===== src/rtl/gen_reg_arbiter.sv =====
// ---------------------------------------------------------------------------
// gen_reg_arbiter
//
// Shares the single access port of the six-entry general register file
// between NREQ requesters. Each requester presents a complete transaction
// (op, access width, index, write data) and holds it until its ack.
// Requesters are granted one at a time in round-robin order. The arbiter
// drives the register-file port and returns a one-cycle ack. The ack carries
// read data, or err when the transaction is rejected.
//
// Ports
//   clk, rst_n    rising-edge clock, asynchronous active-low reset
//   req[NREQ]     per-requester request level
//   we[NREQ]      per-requester op (1 write, 0 read)
//   sel[2*NREQ]   per-requester access width (00 full, 01 high, 10 low, 11 bad)
//   idx, wdata    per-requester register index / write data, packed by requester
//   ack[NREQ]     one-cycle completion pulse, one-hot or zero
//   err           qualifies ack: transaction rejected
//   rdata         read result, valid with the ack of a read
//   busy          high whenever a transaction is in flight
//   rf_*          registered register-file port; rf_rdata returns a cycle after rf_en
// ---------------------------------------------------------------------------
module gen_reg_arbiter #(
    parameter int NREQ   = 3,
    parameter int DATA_W = 20,
    parameter int IDX_W  = 3
) (
    input  logic                   clk,
    input  logic                   rst_n,
    input  logic [NREQ-1:0]        req,
    input  logic [NREQ-1:0]        we,
    input  logic [2*NREQ-1:0]      sel,
    input  logic [IDX_W*NREQ-1:0]  idx,
    input  logic [DATA_W*NREQ-1:0] wdata,
    output logic [NREQ-1:0]        ack,
    output logic                   err,
    output logic [DATA_W-1:0]      rdata,
    output logic                   busy,
    output logic                   rf_en,
    output logic                   rf_we,
    output logic [1:0]             rf_addr_sel,
    output logic [IDX_W-1:0]       rf_addr,
    output logic [DATA_W-1:0]      rf_wdata,
    input  logic [DATA_W-1:0]      rf_rdata
);

    localparam int PTR_W = (NREQ > 1) ? $clog2(NREQ) : 1;
    localparam logic [IDX_W-1:0] MAX_IDX = IDX_W'(5);

    typedef enum logic [1:0] {IDLE, ISSUE, CAPTURE, ACK} state_e;

    state_e             state_q, state_d;
    logic [PTR_W-1:0]   ptr_q, ptr_d;
    logic [PTR_W-1:0]   g_q, g_d;
    logic               err_q, err_d;
    logic               we_q, we_d;
    logic [DATA_W-1:0]  rdata_q, rdata_d;
    logic               rf_en_q, rf_en_d;
    logic               rf_we_q, rf_we_d;
    logic [1:0]         sel_q, sel_d;
    logic [IDX_W-1:0]   addr_q, addr_d;
    logic [DATA_W-1:0]  wdata_q, wdata_d;

    // Round-robin scan: rotate req so the pointer sits at bit 0, take the
    // lowest set bit, then map the offset back to a requester number.
    logic [2*NREQ-1:0]  req_dbl;
    logic [NREQ-1:0]    req_rot;
    logic               found;
    logic [PTR_W-1:0]   off;
    logic [PTR_W:0]     win_sum;
    logic [PTR_W-1:0]   win;
    logic               win_we;
    logic [1:0]         win_sel;
    logic [IDX_W-1:0]   win_idx;
    logic [DATA_W-1:0]  win_wdata;
    logic               win_legal;

    // NOTE: every combinational output gets a default at the top of the block
    // so no path leaves it unassigned; that is what keeps latches out.
    always_comb begin
        req_dbl   = {req, req} >> ptr_q;
        req_rot   = req_dbl[NREQ-1:0];
        found     = 1'b0;
        off       = '0;
        for (int i = 0; i < NREQ; i++) begin
            if (!found && req_rot[i]) begin
                found = 1'b1;
                off   = PTR_W'(i);
            end
        end
        win_sum = {1'b0, ptr_q} + {1'b0, off};
        if (win_sum >= (PTR_W+1)'(NREQ)) begin
            win_sum = win_sum - (PTR_W+1)'(NREQ);
        end
        win = win_sum[PTR_W-1:0];

        win_we    = 1'b0;
        win_sel   = '0;
        win_idx   = '0;
        win_wdata = '0;
        for (int i = 0; i < NREQ; i++) begin
            if (win == PTR_W'(i)) begin
                win_we    = we[i];
                win_sel   = sel[2*i +: 2];
                win_idx   = idx[IDX_W*i +: IDX_W];
                win_wdata = wdata[DATA_W*i +: DATA_W];
            end
        end
        win_legal = (win_idx <= MAX_IDX) && (win_sel != 2'b11);
    end

    // Next-state logic. rf_en/rf_we are computed one cycle early so that the
    // registered strobes are high exactly during ISSUE.
    always_comb begin
        state_d = state_q;
        ptr_d   = ptr_q;
        g_d     = g_q;
        err_d   = err_q;
        we_d    = we_q;
        rdata_d = rdata_q;
        sel_d   = sel_q;
        addr_d  = addr_q;
        wdata_d = wdata_q;
        rf_en_d = 1'b0;
        rf_we_d = 1'b0;
        case (state_q)
            IDLE: begin
                if (found) begin
                    g_d     = win;
                    we_d    = win_we;
                    sel_d   = win_sel;
                    addr_d  = win_idx;
                    wdata_d = win_wdata;
                    if (win_legal) begin
                        state_d = ISSUE;
                        err_d   = 1'b0;
                        rf_en_d = 1'b1;
                        rf_we_d = win_we;
                    end else begin
                        // Rejected: no register-file access, straight to ack.
                        state_d = ACK;
                        err_d   = 1'b1;
                    end
                end
            end
            ISSUE:   state_d = we_q ? ACK : CAPTURE;
            CAPTURE: begin
                rdata_d = rf_rdata;
                state_d = ACK;
            end
            ACK: begin
                // The granted requester drops to lowest priority, error or not.
                ptr_d   = (g_q == PTR_W'(NREQ-1)) ? '0 : g_q + 1'b1;
                state_d = IDLE;
            end
            default: state_d = IDLE;
        endcase
    end

    // NOTE: state registers use non-blocking assignments so every flop samples
    // the pre-edge value of its inputs regardless of statement order.
    always_ff @(posedge clk or negedge rst_n) begin
        if (!rst_n) begin
            state_q <= IDLE;
            ptr_q   <= '0;
            g_q     <= '0;
            err_q   <= 1'b0;
            we_q    <= 1'b0;
            rdata_q <= '0;
            rf_en_q <= 1'b0;
            rf_we_q <= 1'b0;
            sel_q   <= '0;
            addr_q  <= '0;
            wdata_q <= '0;
        end else begin
            state_q <= state_d;
            ptr_q   <= ptr_d;
            g_q     <= g_d;
            err_q   <= err_d;
            we_q    <= we_d;
            rdata_q <= rdata_d;
            rf_en_q <= rf_en_d;
            rf_we_q <= rf_we_d;
            sel_q   <= sel_d;
            addr_q  <= addr_d;
            wdata_q <= wdata_d;
        end
    end

    assign busy        = (state_q != IDLE);
    assign ack         = (state_q == ACK) ? (NREQ'(1) << g_q) : '0;
    assign err         = (state_q == ACK) && err_q;
    assign rdata       = rdata_q;
    assign rf_en       = rf_en_q;
    assign rf_we       = rf_we_q;
    assign rf_addr_sel = sel_q;
    assign rf_addr     = addr_q;
    assign rf_wdata    = wdata_q;

endmodule

===== config.mk =====
export PLATFORM = asap7
export DESIGN_NAME = gen_reg_arbiter
export DESIGN_NICKNAME = d
export VERILOG_FILES = /design/src/rtl/gen_reg_arbiter.sv
export SDC_FILE = /design/constraint.sdc
export NUM_CORES = 1
export LEC_CHECK = 0
export BUFFER_PORTS_ARGS = -buffer_cell BUFx2_ASAP7_75t_R
export CAP_MARGIN = 20
export CORE_UTILIZATION = 48
export CORNER = WC
export DETAILED_ROUTE_END_ITERATION = 7
export PLACE_DENSITY = 0.8
export SETUP_SLACK_MARGIN = 10.0
export SLEW_MARGIN = 20
export SYNTH_ARGS = -nofsm -noshare
export SYNTH_HDL_FRONTEND = slang
export SYNTH_SLANG_ARGS = --single-unit

===== constraint.sdc =====
# times in ps, capacitances in fF
create_clock -name clk -period 700 [get_ports clk]
set_clock_uncertainty 20 [all_clocks]
set_input_delay 35 -clock clk [delete_from_list [all_inputs] [get_ports clk]]
set_output_delay 35 -clock clk [all_outputs]
set_load 0.5 [all_outputs]

==> flow_summary.ini, run 1 <==
[outcome]
status = complete, but fails checks
violations = negative hold slack

[setup_path]
r2r_setup_slack_ps = 100
max_stage_delay_ps = 135
cp_data_required_time_ps = 744
crit_chain = INVx2 -> AO21x1 -> AO32x1 -> BUFx2 -> NAND2x1 -> OA211x2 -> BUFx2 -> AOI21x1 -> BUFx2
crit_path_max_fanout = 15
crit_path_end_kind = register
cp-start-kind = register
path_common_cell = BUFx2
worstSetupPathType = register to register
critPathArrivalTime_ps = 644
cpMaxStageDelayCell = DFFASRHQNx1

[sta]
fmax_ghz = 1.67
grt_setup_unrepaired = false
fin_crit_ps = 600
drv_slew = 0
setup-violations-final = 0
holdWs_ps = -0.120
tightest_slew_ps = 167
final.setup.tns_ps = 0
hold_viol = 1
period_share_pct = 85.7
slew_headroom_pct = 47.8

[grt]
grt_max_degree = 56
globalRouteOverflowTotal = 0
first_global_vias = 4222
grt_usage_pct = 11.2
grt_pass1_wl_um = 1990

[synthesis]
synthTopCellsByArea = DFFASRHQNx1 (46%), AO21x1 (9.7%), INVx1 (5.7%), AND2x2 (5.6%), NOR2x1 (4.9%)
syn_area_um2 = 45.0
yosysTopAreaCell = DFFASRHQNx1
synth_top_area_share_pct = 46.4
netlist-cell-type-count = 28
yosys_most_used_dff = DFFASRHQNx1
async_reset_ff_share_pct = 100
syn_area_per_cell_um2 = 0.134
yosys_warnings = 1
synthCells = 336
ys_ff_latch = 55
ys_seq_area_share_pct = 46.4

[cells_and_area]
most-common-layout-cells = BUFx2 (273), INVx1 (59), DFFASRHQNx1 (55), TIEHIx1 (55), AO21x1 (50)
nets = 756
syn2layout_area_growth_pct = 53.3
num_antenna_cells = 0
final_common_cell = BUFx2
layout-drive-gt1-share_pct = 54.4

[cts]
clk_pin_slew_ps = 76
cts_hold_buffers = 106
cts_buffer_depth = 2
cts_setup_buffers = 0
insertion_delay_ps = 87
clock-sinks = 55
cts_tree = built
root_buffer = BUFx2
htree_num_levels = 2
numCtsBuffers = 5

[floorplan]
fp.dieW_um = 11.7
rows = 35
dieArea_um2 = 136
ios = 155
initial_utilization_pct = 49.5
die_h_um = 11.7
fp.coreArea_um2 = 90.8

[detailed_routing]
dr.pass1.iters = 4
wirelength_um = 1260
drc = 0
ant_nets = 0
wire_per_inst_um = 1.74
dr.first_iter.drc_count = 68
num_vias = 4278
avgViaCountPerCell = 5.92

[placed_design]
place.gp.congestion = 0.574
dp_hpwl_um = 885
port_buffers = 154

[power_and_ir_drop]
leakagePower_nw = 688
power_mw = 0.433
powerDensity_mw_per_mm2 = 6280
ir_drop_mv = 2.98

[run]
cap_violations = 0

[min_path]
min_path_type = input port to register
where the power goes:
group	switching [mW]	total, mW	internal (mW)
Combinational	0.109	0.255	0.145
Sequential	0.0235	0.149	0.125
Clock	0.0221	0.0291	0.00699
cell usage after synthesis, types with 2 or more instances:
master	instances
INVx2	3
AND2x2	29
NOR2x1	25
OA211x2	14
AO221x2	2
OA22x2	5
DFFASRHQNx1	55
AND3x1	10
OA21x2	13
NAND2x1	11
OR2x2	4
INVx1	59
AOI21x1	16
AO21x1	50
AO22x1	5
OR3x1	7
BUFx3	2
AOI211x1	2
BUFx2	15
layout make-up:
| type | count | area, um^2 |
|---|---|---|
| Multi-Input combinational cell | 200 | 19.9 |
| Tie cell | 55 | 2.41 |
| Fill cell | 445 | 21.9 |
| Tap cell | 70 | 2.04 |
| Clock buffer | 5 | 0.365 |
| Sequential cell | 55 | 20.8 |
| Clock inverter | 2 | 0.160 |
| Inverter | 62 | 2.76 |
| Timing Repair Buffer | 274 | 20.5 |
flip-flops by register name (all words and copies together) (netlist names):
name	flops
we_q	1
state_q	2
rf_we	1
rf_addr_sel	2
ptr_q	2
g_q	2
rf_en	1
rf_addr	3
err_q	1
rf_wdata	20
rdata	20
kinds of logic (layout without fill, tap and decap cells):
| logic type | count (synthesis) | after routing | share of synthesized area (%) |
|---|---|---|---|
| AO/OA/AOI/OAI | 112 | 112 | 26.9 |
| XOR/XNOR | 1 | 1 | 0.357 |
| AND/OR/NAND/NOR | 87 | 87 | 17.1 |
| flip-flops | 55 | 55 | 46.4 |
| other | 1 | 55 | 0.0972 |
| buffers and inverters | 80 | 343 | 9.27 |
critical path: cells and delay by family (launching register included):
family	cells	cell delay, ps
buffers and inverters	4	183
DFF	1	135
AOI/OAI and AO/OA	4	212
and+or+nand+nor	1	22
final timing paths:
check,from,end,cells after the start
min,idx[5],rf_addr[2],5
max in group asynchronous,rst_n,ptr_q[1],5
max,ptr_q[0],rf_wdata[11],9
min in group asynchronous,rst_n,rf_wdata[2],5
min reg2reg,rf_wdata[3],rf_wdata[3],1
max reg2reg,ptr_q[0],rf_wdata[11],9
metrics by stage:
step | util (%) | hold slack, ps | cells | worst slack, ps | instance area (um^2)
floorplan | - | -13.2 | 390 | 226 | 47.3
global placement | 65.6 | 51.2 | 601 | 183 | 59.6
detailed placement | 65.6 | 51.7 | 601 | 168 | 59.6
CTS | 74.8 | 0.00279 | 714 | 104 | 67.9
global route | 75.9 | 0.0428 | 723 | 75.7 | 69.0
finish | 75.9 | -0.120 | 723 | 100 | 69.0
layer usage:
metal	global-route usage, %	vias up	routed length [um]	share of wire (%)
M3	24.0	332	631	50
M1	-	1668	-	-
M6	0	0	0	0
M7	0	-	0	0
M2	21.7	2204	382	30
M5	3.98	0	67	5.3
M4	5.26	74	179	14
Power figures use the tool's default switching activity.
==> inputs of run 2 (changes only) <==
Settings changed: CORE_ASPECT_RATIO set to 1.5.
==> flow_summary.ini, run 2 (synthesized netlist as in run 1, its figures left out) <==
[detailed_routing]
drc = 0
wire_per_inst_um = 1.68
dr.pass1.iters = 2
avgViaCountPerCell = 5.84
wirelength_um = 1170
ant_nets = 0
num_vias = 4070
dr.first_iter.drc_count = 86

[placed_design]
dp_hpwl_um = 892
place.gp.congestion = 0.543
port_buffers = 154
dpl_cell_area_um2 = 60.1
dp_cells = 618

[power_and_ir_drop]
seq_power_share_pct = 36.6
ir_drop_mv = 2.79
p_int_mw = 0.260
switching_share_pct = 35.7
leakagePower_nw = 638
powerDensity_mw_per_mm2 = 6130
p_switching_mw = 0.145
power_mw = 0.406
clock_power_share_pct = 9.5
p_comb_share_pct = 53.9

[cts]
numCtsBuffers = 5
htree_num_levels = 2
cts_setup_buffers = 0
cts_buffer_depth = 2
cts_tree = built
clk_pin_slew_ps = 45
root_buffer = BUFx4
insertion_delay_ps = 85
clock-sinks = 55

[sta]
holdWs_ps = 5.10
period_share_pct = 80.1
hold_viol = 0
grt_setup_unrepaired = false
fmax_ghz = 1.78
setup-violations-final = 0
tightest_slew_ps = 202
drv_slew = 0
fin_crit_ps = 561
slew_headroom_pct = 36.8
final.setup.tns_ps = 0

[grt]
grt_pass1_wl_um = 1920
globalRouteOverflowTotal = 0
first_global_vias = 4124
grt_max_degree = 33
grt_usage_pct = 10.8

[cells_and_area]
nets = 713
layout-drive-gt1-share_pct = 51.2
most-common-layout-cells = BUFx2 (228), INVx1 (59), DFFASRHQNx1 (55), TIEHIx1 (55), AO21x1 (50)
num_antenna_cells = 0
syn2layout_area_growth_pct = 47.2
final_common_cell = BUFx2
design_area_um2 = 66.2
fin_cells = 697

[setup_path]
crit_path_end_kind = register
worstSetupPathType = register to register
worstSetupStartpoint = ptr_q[1]
crit_path_max_fanout = 13
worstReg2RegStart = ptr_q[1]
critPathArrivalTime_ps = 594
cp-start-kind = register
cp_data_required_time_ps = 734

[floorplan]
dieArea_um2 = 137
fp.coreArea_um2 = 90.9
ios = 155
die_h_um = 13.9
fp.dieW_um = 9.90
initial_utilization_pct = 49.5
rows = 43

[run]
cap_violations = 0

[min_path]
worstHoldStart = wdata[30]
min_path_type = input port to register

[outcome]
status = finished, final reports clean
run 2: cell count changes in the layout (fill, tap and decap cells not counted):
cell	previous run	this run
BUFx10	2	1
BUFx2	273	228
BUFx3	1	3
BUFx4	0	5
BUFx4f	1	0
BUFx6f	1	0
BUFx8	1	0
INVx3	1	0
INVx4	1	2
run 2: timing repair:
action	in CTS	in global routing
hold buffers	71	0
endpoints found under the hold margin	61	0
resized for setup	0	0
run 2: worst max-delay path, cell delays in order (launching register included):
cell and delay, ps:
DFFASRHQNx1 126, OA211x2 66, AOI211x1 74, BUFx2 81
AND2x2 45, AOI21x1 13, OA211x2 53, BUFx2 33
AOI21x1 17
run 2: power groups by stage:
stage	Combinational (mW)	Clock (mW)	Sequential, mW
after floorplan	0.151	0	0.148
after global placement	0.203	0	0.150
after detailed placement	0.206	0	0.151
after CTS	0.218	0.0396	0.148
after global routing	0.232	0.0418	0.151
final	0.219	0.0387	0.149
run 2: metal layers:
layer  track usage, %  routed length [um]  up-vias  part of all wire (%)
M6                  0                   0        0                     0
M3               22.9                 590      320                    50
M2               20.3                 355     2091                    30
M5               4.26                  69        0                   5.9
M1                  -                   -     1583                     -
M7                  0                   0        -                     0
M4               5.22                 155       76                    13
run 2: per-stage QoR:
| step | worst slack, ps | util [%] |
|---|---|---|
| 3_3_place_gp | 180 | 66.2 |
| 5_1_grt | 112 | 72.8 |
| 2_1_floorplan | 226 | - |
| 6_report | 139 | 72.8 |
| 4_1_cts | 139 | 72.8 |
| 3_5_place_dp | 173 | 66.2 |
run 2: area by class of cell:
type                            count  area (um^2)
Fill cell                         495         24.7
Sequential cell                    55         20.8
Multi-Input combinational cell    200         19.9
Timing Repair Buffer              231         16.9
Inverter                           62         2.76
Tap cell                           86         2.51
Tie cell                           55         2.41
Clock buffer                        6        0.714
Clock inverter                      2        0.175
run 2: path summary, 6_finish.rpt:
check                                     to  slack (ps)  depth (start not counted)
worst min register to register    rf_addr[0]          64                          1
worst min-delay path            rf_wdata[10]           5                          5
worst max-delay path             rf_wdata[3]         139                          8
min in group asynchronous        rf_wdata[1]          18                          4
worst max register to register   rf_wdata[3]         139                          8
max in group asynchronous           rdata[2]         576                          4
